<file path="config.mk">
export PLATFORM = asap7
export DESIGN_NAME = avalon2rcn_rob_flat
export DESIGN_NICKNAME = d
export VERILOG_FILES = /design/src/rtl/rcn_pkg.sv /design/src/rtl/avalon2rcn_rob_if.sv /design/src/rtl/rcn_rob.sv /design/src/rtl/avalon2rcn_rob.sv /design/src/flat_wrapper.sv
export SDC_FILE = /design/constraint.sdc
export NUM_CORES = 1
export LEC_CHECK = 0
export BUFFER_PORTS_ARGS = -buffer_cell BUFx2_ASAP7_75t_R
export CORE_UTILIZATION = 30
export CORNER = BC
export CTS_CLUSTER_DIAMETER = 10
export DETAILED_ROUTE_END_ITERATION = 8
export SYNTH_ARGS = -nofsm -noshare
export SYNTH_HDL_FRONTEND = slang
export SYNTH_SLANG_ARGS = --single-unit
</file>
<file path="constraint.sdc">
# times in ps, capacitances in fF
create_clock -name av_clk -period 870 [get_ports av_clk]
set_input_delay 174 -clock av_clk [delete_from_list [all_inputs] [get_ports av_clk]]
set_output_delay 174 -clock av_clk [all_outputs]
set_load 1 [all_outputs]
</file>
<file path="src/rtl/rcn_pkg.sv">
// rcn ring packet layout shared by the Avalon bridge, its reorder buffer and benches.
package rcn_pkg;

  localparam int unsigned RCN_W        = 69;
  localparam int unsigned RCN_VALID    = 68;
  localparam int unsigned RCN_PEND     = 67;
  localparam int unsigned RCN_WR       = 66;
  localparam int unsigned RCN_ID_HI    = 65;
  localparam int unsigned RCN_ID_LO    = 60;
  localparam int unsigned RCN_MASK_HI  = 59;
  localparam int unsigned RCN_MASK_LO  = 56;
  localparam int unsigned RCN_ADDR_HI  = 55;
  localparam int unsigned RCN_ADDR_LO  = 34;
  localparam int unsigned RCN_SEQ_HI   = 33;
  localparam int unsigned RCN_SEQ_LO   = 32;
  localparam int unsigned RCN_DATA_HI  = 31;

  typedef struct packed {
    logic        valid;
    logic        pending;
    logic        wr;
    logic [5:0]  id;
    logic [3:0]  mask;
    logic [21:0] addr;
    logic [1:0]  seq;
    logic [31:0] data;
  } rcn_pkt_t;

endpackage

</file>
<file path="src/rtl/avalon2rcn_rob_if.sv">
// Avalon-MM bus between a CPU/DMA master and the rcn bridge.
interface avalon2rcn_rob_if;
  logic        av_waitrequest;
  logic [21:0] av_address;
  logic        av_write;
  logic        av_read;
  logic [3:0]  av_byteenable;
  logic [31:0] av_writedata;
  logic [31:0] av_readdata;
  logic        av_readdatavalid;

  modport master (
    input  av_waitrequest, av_readdata, av_readdatavalid,
    output av_address, av_write, av_read, av_byteenable, av_writedata
  );

  modport slave (
    output av_waitrequest, av_readdata, av_readdatavalid,
    input  av_address, av_write, av_read, av_byteenable, av_writedata
  );
endinterface

</file>
<file path="src/rtl/rcn_rob.sv">
// 4-entry read reorder buffer: tags allocated in order, filled in any order,
// drained in issue order at most one per cycle.
module rcn_rob #(
  parameter int unsigned DEPTH   = 4,
  parameter bit          REORDER = 1'b1
) (
  input  logic        clk,
  input  logic        rst,
  input  logic        alloc,
  input  logic        fill,
  input  logic [1:0]  seq,
  input  logic [31:0] fill_data,
  output logic [1:0]  tag,
  output logic        tag_busy_c,
  output logic        full_c,
  output logic        fill_ok_c,
  output logic        hold_c,
  output logic        drain_c,
  output logic [31:0] drain_data_c,
  output logic [2:0]  pending
);

  logic [3:0]  busy_q, busy_d, done_q, done_d;
  logic [31:0] data_q [4];
  logic [31:0] data_d [4];
  logic [1:0]  tag_q, tag_d, head_q, head_d;
  logic [2:0]  pend_q, pend_d;
  logic        seq_live;

  // A tag is live while issued and not yet answered; in strict mode only the head may fill.
  assign seq_live     = busy_q[seq] & ~done_q[seq];
  assign fill_ok_c    = seq_live & (REORDER | (seq == head_q));
  assign hold_c       = seq_live & ~fill_ok_c;
  assign tag_busy_c   = busy_q[tag_q];
  assign full_c       = (pend_q == 3'(DEPTH));
  assign drain_c      = done_q[head_q];
  assign drain_data_c = data_q[head_q];
  assign tag          = tag_q;
  assign pending      = pend_q;

  always_comb begin
    busy_d = busy_q;
    done_d = done_q;
    data_d = data_q;
    tag_d  = tag_q;
    head_d = head_q;
    pend_d = pend_q + 3'(alloc) - 3'(drain_c);
    if (alloc) begin
      busy_d[tag_q] = 1'b1;
      tag_d         = tag_q + 2'd1;
    end
    if (fill) begin
      done_d[seq] = 1'b1;
      data_d[seq] = fill_data;
    end
    if (drain_c) begin
      busy_d[head_q] = 1'b0;
      done_d[head_q] = 1'b0;
      head_d         = head_q + 2'd1;
    end
  end

  always_ff @(posedge clk or posedge rst) begin
    if (rst) begin
      busy_q <= '0;
      done_q <= '0;
      tag_q  <= '0;
      head_q <= '0;
      pend_q <= '0;
      for (int i = 0; i < 4; i++) data_q[i] <= '0;
    end else begin
      busy_q <= busy_d;
      done_q <= done_d;
      tag_q  <= tag_d;
      head_q <= head_d;
      pend_q <= pend_d;
      data_q <= data_d;
    end
  end

endmodule

</file>
<file path="src/rtl/avalon2rcn_rob.sv">
// Avalon-MM slave to rcn ring master: inserts requests into free ring slots,
// consumes its own responses, returns read data in issue order.
module avalon2rcn_rob
  import rcn_pkg::*;
#(
  parameter logic [5:0]  MASTER_ID = 6'h3F,
  parameter int unsigned RD_DEPTH  = 4,
  parameter int unsigned WR_DEPTH  = 4,
  parameter bit          REORDER   = 1'b1
) (
  input  logic             av_clk,
  input  logic             av_rst,
  avalon2rcn_rob_if.slave  av,
  input  logic [RCN_W-1:0] rcn_in,
  output logic [RCN_W-1:0] rcn_out,
  output logic             rsp_err,
  output logic [2:0]       rd_pending,
  output logic [2:0]       wr_pending
);

  logic [RCN_W-1:0] rin_q, rout_d, rout_q;
  logic             rsp_err_d, rsp_err_q;
  logic [3:0]       wr_busy_d, wr_busy_q;
  logic [1:0]       wr_tag_d, wr_tag_q;
  logic [2:0]       wr_pend_d, wr_pend_q;

  logic        rin_valid, rin_pend, rin_wr;
  logic [5:0]  rin_id;
  logic [1:0]  rin_seq, rd_tag;
  logic [31:0] rin_data;
  logic        my_resp, rd_acc, rd_hold, wr_acc, consumed, slot_free;
  logic        rd_stall, wr_stall, rd_issue, wr_issue;
  logic        rob_tag_busy, rob_full, rob_fill_ok, rob_hold;
  rcn_pkt_t    req;

  assign rin_valid = rin_q[RCN_VALID];
  assign rin_pend  = rin_q[RCN_PEND];
  assign rin_wr    = rin_q[RCN_WR];
  assign rin_id    = rin_q[RCN_ID_HI:RCN_ID_LO];
  assign rin_seq   = rin_q[RCN_SEQ_HI:RCN_SEQ_LO];
  assign rin_data  = rin_q[RCN_DATA_HI:0];

  rcn_rob #(.DEPTH(RD_DEPTH), .REORDER(REORDER)) u_rob (
    .clk          (av_clk),
    .rst          (av_rst),
    .alloc        (rd_issue),
    .fill         (rd_acc),
    .seq          (rin_seq),
    .fill_data    (rin_data),
    .tag          (rd_tag),
    .tag_busy_c   (rob_tag_busy),
    .full_c       (rob_full),
    .fill_ok_c    (rob_fill_ok),
    .hold_c       (rob_hold),
    .drain_c      (av.av_readdatavalid),
    .drain_data_c (av.av_readdata),
    .pending      (rd_pending)
  );

  // Response classification; a held (non-head, strict mode) read stays on the ring.
  assign my_resp   = rin_valid & ~rin_pend & (rin_id == MASTER_ID);
  assign rd_acc    = my_resp & ~rin_wr & rob_fill_ok;
  assign rd_hold   = my_resp & ~rin_wr & rob_hold;
  assign wr_acc    = my_resp & rin_wr & wr_busy_q[rin_seq];
  assign consumed  = my_resp & ~rd_hold;
  assign slot_free = ~rin_valid | consumed;

  assign rd_stall = ~slot_free | rob_full | rob_tag_busy;
  assign wr_stall = ~slot_free | (wr_pend_q == 3'(WR_DEPTH)) | wr_busy_q[wr_tag_q];
  assign wr_issue = av.av_write & ~wr_stall;
  assign rd_issue = av.av_read & ~av.av_write & ~rd_stall;
  assign av.av_waitrequest = av.av_write ? wr_stall : (av.av_read & rd_stall);

  always_comb begin
    req.valid   = 1'b1;
    req.pending = 1'b1;
    req.wr      = wr_issue;
    req.id      = MASTER_ID;
    req.mask    = av.av_byteenable;
    req.addr    = av.av_address;
    req.seq     = wr_issue ? wr_tag_q : rd_tag;
    req.data    = wr_issue ? av.av_writedata : 32'h0;
  end

  always_comb begin
    rout_d    = rin_q;
    rsp_err_d = my_resp & ~rd_acc & ~wr_acc & ~rd_hold;
    wr_busy_d = wr_busy_q;
    wr_tag_d  = wr_tag_q + 2'(wr_issue);
    wr_pend_d = wr_pend_q + 3'(wr_issue) - 3'(wr_acc);
    if (consumed) rout_d = '0;
    if (wr_issue | rd_issue) rout_d = req;
    if (wr_acc) wr_busy_d[rin_seq] = 1'b0;
    if (wr_issue) wr_busy_d[wr_tag_q] = 1'b1;
  end

  always_ff @(posedge av_clk or posedge av_rst) begin
    if (av_rst) begin
      rin_q     <= '0;
      rout_q    <= '0;
      rsp_err_q <= 1'b0;
      wr_busy_q <= '0;
      wr_tag_q  <= '0;
      wr_pend_q <= '0;
    end else begin
      rin_q     <= rcn_in;
      rout_q    <= rout_d;
      rsp_err_q <= rsp_err_d;
      wr_busy_q <= wr_busy_d;
      wr_tag_q  <= wr_tag_d;
      wr_pend_q <= wr_pend_d;
    end
  end

  assign rcn_out    = rout_q;
  assign rsp_err    = rsp_err_q;
  assign wr_pending = wr_pend_q;

endmodule

</file>
<file path="src/flat_wrapper.sv">
// flat-port wrapper written by rule: the top's interface ports become plain ports
module avalon2rcn_rob_flat import rcn_pkg::*;
#(
  parameter logic [5:0]  MASTER_ID = 6'h3F,
  parameter int unsigned RD_DEPTH  = 4,
  parameter int unsigned WR_DEPTH  = 4,
  parameter bit          REORDER   = 1'b1
)
  (av_clk, av_rst, rcn_in, rcn_out, rsp_err, rd_pending, wr_pending, av_av_waitrequest, av_av_readdata, av_av_readdatavalid, av_av_address, av_av_write, av_av_read, av_av_byteenable, av_av_writedata);
  avalon2rcn_rob_if av_i ();
  input  logic av_clk;
  input  logic av_rst;
  input  logic [RCN_W-1:0] rcn_in;
  output logic [RCN_W-1:0] rcn_out;
  output logic rsp_err;
  output logic [2:0] rd_pending;
  output logic [2:0] wr_pending;
  output wire logic [$bits(av_i.av_waitrequest)-1:0] av_av_waitrequest;
  output wire logic [$bits(av_i.av_readdata)-1:0] av_av_readdata;
  output wire logic [$bits(av_i.av_readdatavalid)-1:0] av_av_readdatavalid;
  input wire logic [$bits(av_i.av_address)-1:0] av_av_address;
  input wire logic [$bits(av_i.av_write)-1:0] av_av_write;
  input wire logic [$bits(av_i.av_read)-1:0] av_av_read;
  input wire logic [$bits(av_i.av_byteenable)-1:0] av_av_byteenable;
  input wire logic [$bits(av_i.av_writedata)-1:0] av_av_writedata;
  assign av_av_waitrequest = av_i.av_waitrequest;
  assign av_av_readdata = av_i.av_readdata;
  assign av_av_readdatavalid = av_i.av_readdatavalid;
  assign av_i.av_address = av_av_address;
  assign av_i.av_write = av_av_write;
  assign av_i.av_read = av_av_read;
  assign av_i.av_byteenable = av_av_byteenable;
  assign av_i.av_writedata = av_av_writedata;
  avalon2rcn_rob #(.MASTER_ID(MASTER_ID), .RD_DEPTH(RD_DEPTH), .WR_DEPTH(WR_DEPTH), .REORDER(REORDER)) u_core (.av_clk(av_clk), .av_rst(av_rst), .av(av_i), .rcn_in(rcn_in), .rcn_out(rcn_out), .rsp_err(rsp_err), .rd_pending(rd_pending), .wr_pending(wr_pending));
endmodule
</file>
==> flow_summary.ini, run 1 <==
[clock_network]
clock_path_buffers = 3
cts.sinks = 291
cts_root_buffer = BUFx8
numCtsBuffers = 22
cts_tree = built
cts-htree-levels = 1
cts_setup_buffers = 0
insertion_delay_ps = 72
clkSlewWorstSetupHoldPaths_ps = 13
cts_hold_buf = 0
cts_resized = 0

[placement]
dp_slack_ps = 359
numPortBuffers = 240
place.gp.congestion = 0.542
dp_hpwl_mm = 3.12

[drt]
viasPerCell = 7.03
drc = 0
routed_wl_mm = 4.99
firstDrtPassIters = 4
wl_per_cell_um = 2.52
postRouteAntennaNets = 0
drt_iter0_drc = 399
detailroute.via_count = 13900

[critical_path]
r2r_end = u_core.u_rob.data_q[112]
path_cells = INVx1, AND3x1, OR4x1, AO21x1, AND2x2, BUFx2
cp-end-kind = primary output
max_stage_delay_ps = 122
startpoint_type = register
arrival_ps = 349
ff2ff_path_depth = 4
cp.required_ps = 696
r2r_start = u_core.rin_q[33]
cp-startpoint = u_core.u_rob.busy_q[2]
slowest_stage = DFFASRHQNx1
worstSetupPathType = reg2out
r2r_slack_ps = 500
cp_max_fo = 34

[yosys]
yosys_warnings = 1
seq_area_frac_synth_pct = 56.5
async_reset_ff_share_pct = 100
ys_ff_latch = 291
avgSynthCellArea_sq_um = 0.154
ys_types = 38
synth_cells = 1265
netlist_area_sq_um = 195
dominantRegCellSynth = DFFASRHQNx1
synth_top_area_share_pct = 56.5
ys_top_cells_by_area = DFFASRHQNx1 (56%), INVx1 (5.9%), OA21x2 (5.4%), OR4x1 (3.8%), AO21x1 (3.3%)
yosys.area.top_type = DFFASRHQNx1

[finish]
antenna_cells = 0
fin_nets = 1859
syn2layout_area_growth_pct = 20.8
drive_gt1_share_pct = 29.2

[power_and_ir_drop]
power.total_mw = 1.41
p_leak_nw = 107
seqPwrFrac_pct = 35.4
p_comb_share_pct = 29.9
intPower_mw = 0.901
clock_power_share_pct = 34.7
power.switching_mw = 0.510
p_per_area_nw_per_um2 = 5980
switching_share_pct = 36.2
ir_worst_vdd_mv = 2.40

[timing]
holdWs_ps = 40.9
fmax_ghz = 1.91
setup_viol = 0
drv_slew = 0
tightest_slew_ps = 306
fin_ws_ps = 347
fin_crit_sh_pct = 60.1
relSlewSlack_pct = 4.50
skew_ps = 8.11
setup_tns_ps = 0
rsz0062_at_grt = false
post-route-min-period_ps = 523
final_hold_viol_count = 0

[die]
die_h_um = 27.5
core_sq_um = 647
dieArea_sq_um = 757
ios = 241
die_w_um = 27.5
initial_core_util_pct = 30.2
fp-row-count = 94

[hold_path]
holdPathEnd = u_core.u_rob.data_q[77]
holdPathStages = 1
holdCritStartpoint = u_core.u_rob.data_q[77]
min_path_type = reg2reg

[status]
outcome = finished, final reports clean

[global_routing]
grt_pass1_wl_mm = 7.45
grt_pass1_vias = 12900
grt_max_degree = 113
grt.total_usage_pct = 7.73
grt_remaining_overflow = 0

[flow_run]
cap_viol_max_count = 0
how the worst max path moves through the flow:
stage | slack [ps] | end
global placement | 360 | av_av_waitrequest
finish | 347 | av_av_waitrequest
floorplan | 141 | u_core.rcn_out[0]
detailed placement | 359 | av_av_waitrequest
global route | 333 | av_av_waitrequest
CTS | 346 | av_av_waitrequest
power by group through the flow:
stage / logic (mW) / clock network, mW / registers (mW)
final: 0.422 / 0.490 / 0.499
after global routing: 0.445 / 0.511 / 0.503
after CTS: 0.424 / 0.496 / 0.499
after detailed placement: 0.423 / 0 / 0.507
after global placement: 0.417 / 0 / 0.507
after floorplan: 0.335 / 0 / 0.494
cell usage in the layout (no fill, tap or decap), types with 9 or more instances in the layout:
| cell type | instances |
|---|---|
| DFFASRHQNx1 | 291 |
| TIEHIx1 | 291 |
| INVx1 | 260 |
| BUFx2 | 240 |
| OA21x2 | 104 |
| AO21x1 | 74 |
| OR4x1 | 73 |
| NAND2x1 | 46 |
| OA211x2 | 42 |
| NOR2x1 | 42 |
| AOI21x1 | 35 |
| OR5x1 | 34 |
| AND5x1 | 33 |
| AO32x1 | 30 |
| AO22x2 | 30 |
| BUFx16f | 20 |
| XNOR2x2 | 10 |
| OR3x1 | 9 |
| BUFx3 | 9 |
per-layer routing:
| metal | global-route usage, % | routed length, um | vias to the layer above |
|---|---|---|---|
| M7 | 0 | 0 | - |
| M6 | 0 | 0 | 0 |
| M5 | 2.25 | 237 | 0 |
| M4 | 2.39 | 499 | 234 |
| M3 | 15.8 | 2430 | 927 |
| M2 | 17.5 | 1820 | 7819 |
| M1 | - | - | 4916 |
logic make-up after synthesis:
logic type,Yosys count,synth area share [%]
XOR/XNOR,10,0.821
flip-flops,291,56.5
buffers and inverters,371,10.4
AO/OA/AOI/OAI,331,18.7
adder cells (fa/ha/maj),2,0.209
AND/OR/NAND/NOR,259,13.4
other,1,0.0224
synth_stat cells (all sizes together) (2+ instances only):
cell,n
DFFASRHQN,291
INV,265
BUF,106
OA21,104
AO21,74
OR4,73
NAND2,46
NOR2,42
OA211,42
AOI21,35
AND5,34
OR5,34
AO22,32
AO32,30
XNOR2,10
OR3,9
OR2,7
AND2,5
AND4,4
OAI21,4
AND3,3
AO211,2
AOI22,2
FA,2
OA31,2
metrics by stage:
stage / cell area (sq um) / utilization (%) / std cells
after floorplan: 208 / - / 1555
after global placement: 225 / 34.8 / 1937
after detailed placement: 225 / 34.8 / 1938
after CTS: 236 / 36.5 / 1978
after global routing: 236 / 36.5 / 1978
final: 236 / 36.5 / 1978
critical path: cells and delay by family (launching register included):
kind / cells / cell delay, ps
compound gates: 1 / 24
flops: 1 / 122
buf+inv: 2 / 41
simple gates: 3 / 88
area by class of cell:
cell class	count	area, sq um
Sequential cell	291	110
Clock inverter	13	2.97
Fill cell	3064	411
Inverter	265	11.7
Tie cell	291	12.7
Clock buffer	27	7.70
Multi-Input combinational cell	602	64.7
Tap cell	236	6.88
Timing Repair Buffer	253	18.9
state kept, by name, summed over array words and instances (netlist names):
name / flops
u_core.u_rob.done_q: 4
u_core.wr_pending: 3
u_core.u_rob.busy_q: 4
u_core.rcn_out: 69
u_core.rin_q: 69
u_core.u_rob.pending: 3
u_core.u_rob.data_q: 128
u_core.u_rob.tag: 2
u_core.wr_tag_q: 2
u_core.wr_busy_q: 4
u_core.rsp_err: 1
u_core.u_rob.head_q: 2
Power figures use the tool's default switching activity.
==> inputs of run 2 (changes only) <==
==> constraint.sdc (replaced) <==
# times in ps, capacitances in fF
create_clock -name av_clk -period 495 [get_ports av_clk]
set_input_delay 99 -clock av_clk [delete_from_list [all_inputs] [get_ports av_clk]]
set_output_delay 99 -clock av_clk [all_outputs]
set_load 1 [all_outputs]
==> flow_summary.ini, run 2 (synthesis results as in run 1) <==
[status]
outcome = finished, final reports clean

[die]
dieArea_sq_um = 757
ios = 241
die_h_um = 27.5
fp-row-count = 94
initial_core_util_pct = 30.2
die_w_um = 27.5
core_sq_um = 647

[timing]
fmax_ghz = 2.14
drv_slew = 0
relSlewSlack_pct = 21.3
final_hold_viol_count = 0
fin_crit_sh_pct = 94.6
skew_ps = 9.71
rsz0062_at_grt = false
setup_tns_ps = 0
setup_viol = 0
post-route-min-period_ps = 468
tightest_slew_ps = 252

[finish]
regMostFlops = u_core.u_rob.data_q
syn2layout_area_growth_pct = 21.8
drive_gt1_share_pct = 29.5
register_area_sq_um = 110
fillers = 3058
fin_nets = 1867
antenna_cells = 0
layout.cells.non_filler = 1987
largest_reg_flops = 128
layout_common_cells = DFFASRHQNx1 (291), TIEHIx1 (291), INVx1 (260)
final_util_pct = 36.8
multi_input_area_sq_um = 64.7

[hold_path]
holdPathStages = 1
holdPathEnd = u_core.rin_q[50]
holdCritStartpoint = rcn_in[50]
min_path_type = in2reg

[drt]
postRouteAntennaNets = 0
drc = 0
wl_m3_mm = 2.42
wl_m2_mm = 1.86
firstDrtPassIters = 4
drt_iter0_drc = 356
viasPerCell = 7.06
wl_m4_um = 478
routed_wl_mm = 5.00
detailroute.via_count = 14000
wl_per_cell_um = 2.52

[critical_path]
path_common_cell = INVx1
slowest_stage = INVx1
cp.required_ps = 396
arrival_ps = 369
worstSetupPathType = reg2out
cp_max_fo = 41
startpoint_type = register
ff2ff_path_depth = 10
r2r_start = u_core.u_rob.head_q[1]
cp-end-kind = primary output
r2r_slack_ps = 95
r2r_end = u_core.u_rob.pending[2]
max_stage_delay_ps = 85
path_cells = BUFx3, INVx1, OA211x2, NOR2x1, INVx1, BUFx2

[clock_network]
clkSlewWorstSetupHoldPaths_ps = 16
cts-htree-levels = 1
cts.sinks = 291
cts_root_buffer = BUFx8
insertion_delay_ps = 74
cts_resized = 0
cts_tree = built
clock_path_buffers = 3
cts_setup_buffers = 0
numCtsBuffers = 24
cts_hold_buf = 0

[flow_run]
cap_viol_max_count = 0

[power_and_ir_drop]
ir_worst_vdd_mv = 4.19
p_leak_nw = 108
p_per_area_nw_per_um2 = 10600
power.total_mw = 2.52

[global_routing]
grt.total_usage_pct = 7.77
grt_pass1_wl_mm = 7.49
grt_pass1_vias = 12800
grt_max_degree = 86
grt_remaining_overflow = 0

[placement]
dp_hpwl_mm = 3.23
numPortBuffers = 240
place.gp.congestion = 0.553
dp.cells = 1944
-- run 2: cell count changes in the layout (fill, tap and decap cells not counted), sizes merged --
cell | before | now
BUF | 280 | 287
INV | 271 | 270
CKINVDC | 7 | 10
-- run 2: layout make-up --
class                           count  area share (%)
Tie cell                          291            5.35
Sequential cell                   291            46.4
Tap cell                          236            2.89
Clock buffer                       28            3.36
Multi-Input combinational cell    602            27.2
Clock inverter                     15            1.68
Timing Repair Buffer              259            8.20
Inverter                          265            4.93
-- run 2: where the power goes --
part / internal, mW / leakage, nW / switching [mW]
logic: 0.323 / 66.3 / 0.435
registers: 0.791 / 32.1 / 0.0656
clock network: 0.491 / 9.82 / 0.416
-- run 2: worst max path at each step --
stage / cells after the start / to / startpoint / slack, ps
finish: 6 / av_av_readdatavalid / u_core.u_rob.head_q[1] / 27
global placement: 10 / u_core.u_rob.pending[2] / u_core.u_rob.head_q[1] / 103
global route: 6 / av_av_readdatavalid / u_core.u_rob.head_q[1] / 13
detailed placement: 10 / u_core.u_rob.pending[2] / u_core.u_rob.head_q[1] / 104
floorplan: 1 / u_core.rcn_out[0] / av_rst / 122
CTS: 6 / av_av_readdatavalid / u_core.u_rob.head_q[1] / 28
-- run 2: stage by stage --
step,hold WS (ps),cell area (sq um),worst slack [ps]
2_1_floorplan,39.6,208,122
3_3_place_gp,40.6,226,103
3_5_place_dp,40.9,226,104
4_1_cts,17.4,238,27.7
5_1_grt,18.2,238,12.6
6_report,21.3,238,26.7
-- run 2: layer usage --
| metal | GRT usage [%] | vias to the layer above | share of wire (%) |
|---|---|---|---|
| M7 | 0 | - | 0 |
| M6 | 0 | 0 | 0 |
| M5 | 2.28 | 0 | 4.9 |
| M4 | 2.52 | 221 | 9.6 |
| M3 | 15.7 | 919 | 48 |
| M2 | 17.7 | 7963 | 37 |
| M1 | - | 4932 | - |
-- run 2: worst max-delay path: cells and delay by family (launching register included) --
| kind | cells | cell delay [ps] |
|---|---|---|
| AOI/OAI and AO/OA | 1 | 72 |
| buffers and inverters | 4 | 156 |
| DFF | 1 | 39 |
| and+or+nand+nor | 1 | 18 |
==> inputs of run 3 (changes only) <==
--- a/config.mk
+++ b/config.mk
@@ -8,8 +8,11 @@
 export BUFFER_PORTS_ARGS = -buffer_cell BUFx2_ASAP7_75t_R
 export CORE_UTILIZATION = 30
 export CORNER = BC
+export CTS_BUF_LIST = BUFx8_ASAP7_75t_R
 export CTS_CLUSTER_DIAMETER = 10
 export DETAILED_ROUTE_END_ITERATION = 8
+export RECOVER_POWER = 100
+export SKIP_CTS_REPAIR_TIMING = 1
 export SYNTH_ARGS = -nofsm -noshare
 export SYNTH_HDL_FRONTEND = slang
 export SYNTH_SLANG_ARGS = --single-unit
==> flow_summary.ini, run 3 (synthesis results as in run 1) <==
[status]
outcome = finished, violations left
violations = max-capacitance violations, max-slew violations

[finish]
drive_gt1_share_pct = 28.7
regMostFlops = u_core.u_rob.data_q
largest_reg_flops = 128
syn2layout_area_growth_pct = 19.6
fin_nets = 1880
antenna_cells = 0
final_util_pct = 36.1
layout_common_cells = DFFASRHQNx1 (291), TIEHIx1 (291), INVx1 (274)
layout.cells.non_filler = 2006

[timing]
fmax_ghz = 2.19
final_hold_viol_count = 0
fin_ws_ps = 38.9
setup_viol = 0
drv_slew = 86
post-route-min-period_ps = 456
setup_tns_ps = 0
relSlewSlack_pct = -96.0
skew_ps = 5.33
tightest_slew_ps = 627
rsz0062_at_grt = false
fin_crit_sh_pct = 92.1

[power_and_ir_drop]
switching_share_pct = 35.6
ir_worst_vdd_mv = 3.02
p_comb_share_pct = 32.3
p_per_area_nw_per_um2 = 9970
power.switching_mw = 0.830
p_leak_nw = 104
seqPwrFrac_pct = 36.9
power.total_mw = 2.33
intPower_mw = 1.50
clock_power_share_pct = 30.8

[die]
dieArea_sq_um = 757
die_w_um = 27.5
die_h_um = 27.5
initial_core_util_pct = 30.2
ios = 241
core_sq_um = 647
fp-row-count = 94

[critical_path]
path_buf_inv = 4
cp_top_family = buffers and inverters
arrival_ps = 357
r2r_start = u_core.rin_q[32]
path_cells = BUFx3, INVx1, OA211x2, NOR2x1, INVx1, BUFx2
startpoint_type = register
r2r_slack_ps = 43
max_stage_delay_ps = 85
cp.required_ps = 396
r2r_end = u_core.u_rob.data_q[16]
cp-end-kind = primary output
path_common_cell = INVx1
cp_max_fo = 41
slowest_stage = INVx1
cp-startpoint = u_core.u_rob.head_q[1]
ff2ff_path_depth = 5
worstSetupPathType = reg2out

[global_routing]
grt.total_usage_pct = 7.84
grt_remaining_overflow = 0
grt_pass1_wl_mm = 7.52
grt_pass1_vias = 12900
grt_max_degree = 86

[hold_path]
holdPathStages = 1
holdCritStartpoint = rcn_in[54]
holdPathEnd = u_core.rin_q[54]
min_path_type = in2reg

[drt]
detailroute.via_count = 14200
wl_per_cell_um = 2.50
postRouteAntennaNets = 0
drt_iter0_drc = 293
viasPerCell = 7.07
firstDrtPassIters = 4
drc = 0
routed_wl_mm = 5.02

[clock_network]
numCtsBuffers = 37
insertion_delay_ps = 64
cts-htree-levels = 2
clock_path_buffers = 3
clkSlewWorstSetupHoldPaths_ps = 12
cts_tree = built
cts.sinks = 291
cts_root_buffer = BUFx8

[placement]
place.gp.congestion = 0.553
dp_slack_ps = 104
dp_hpwl_mm = 3.23
numPortBuffers = 240
dp.cells = 1944

[flow_run]
cap_viol_max_count = 1
run 3: layout make-up:
cell class / instances / area [sq um]
fill: 3107 / 413
sequential: 291 / 110
multi-input combinational: 602 / 64.4
timing repair buffer: 259 / 19.2
tie: 291 / 12.7
inverter: 265 / 11.6
clock buffer: 41 / 7.17
tap: 236 / 6.88
clock inverter: 21 / 1.21
run 3: power by group through the flow:
stage	Combinational, mW	Sequential (mW)	Clock, mW
after floorplan	0.589	0.862	0
after global placement	0.756	0.871	0
after detailed placement	0.760	0.872	0
after CTS	0.762	0.859	0.730
after global routing	0.791	0.864	0.760
final	0.752	0.859	0.718
run 3: worst max path at each step:
stage                                          to  slack [ps]  depth (start not counted)
after floorplan                 u_core.rcn_out[0]         122                          1
after global placement    u_core.u_rob.pending[2]         103                         10
after detailed placement  u_core.u_rob.pending[2]         104                         10
after CTS                     av_av_readdatavalid          35                          6
after global routing          av_av_readdatavalid          21                          6
final                         av_av_readdatavalid          39                          6
run 3: through the flow:
stage,hold WS (ps),area (sq um)
CTS,27.3,234
finish,32.8,234
floorplan,39.6,208
global placement,40.6,226
global route,26.7,234
detailed placement,40.9,226
run 3: per-layer routing:
metal | up-vias | routed length (um) | part of all wire (%) | global-route usage [%]
M2 | 8004 | 1850 | 37 | 17.6
M6 | 0 | 0 | 0 | 0
M4 | 243 | 502 | 10 | 2.85
M3 | 965 | 2420 | 48 | 15.6
M1 | 4965 | - | - | -
M5 | 0 | 246 | 4.9 | 2.47
M7 | - | 0 | 0 | 0
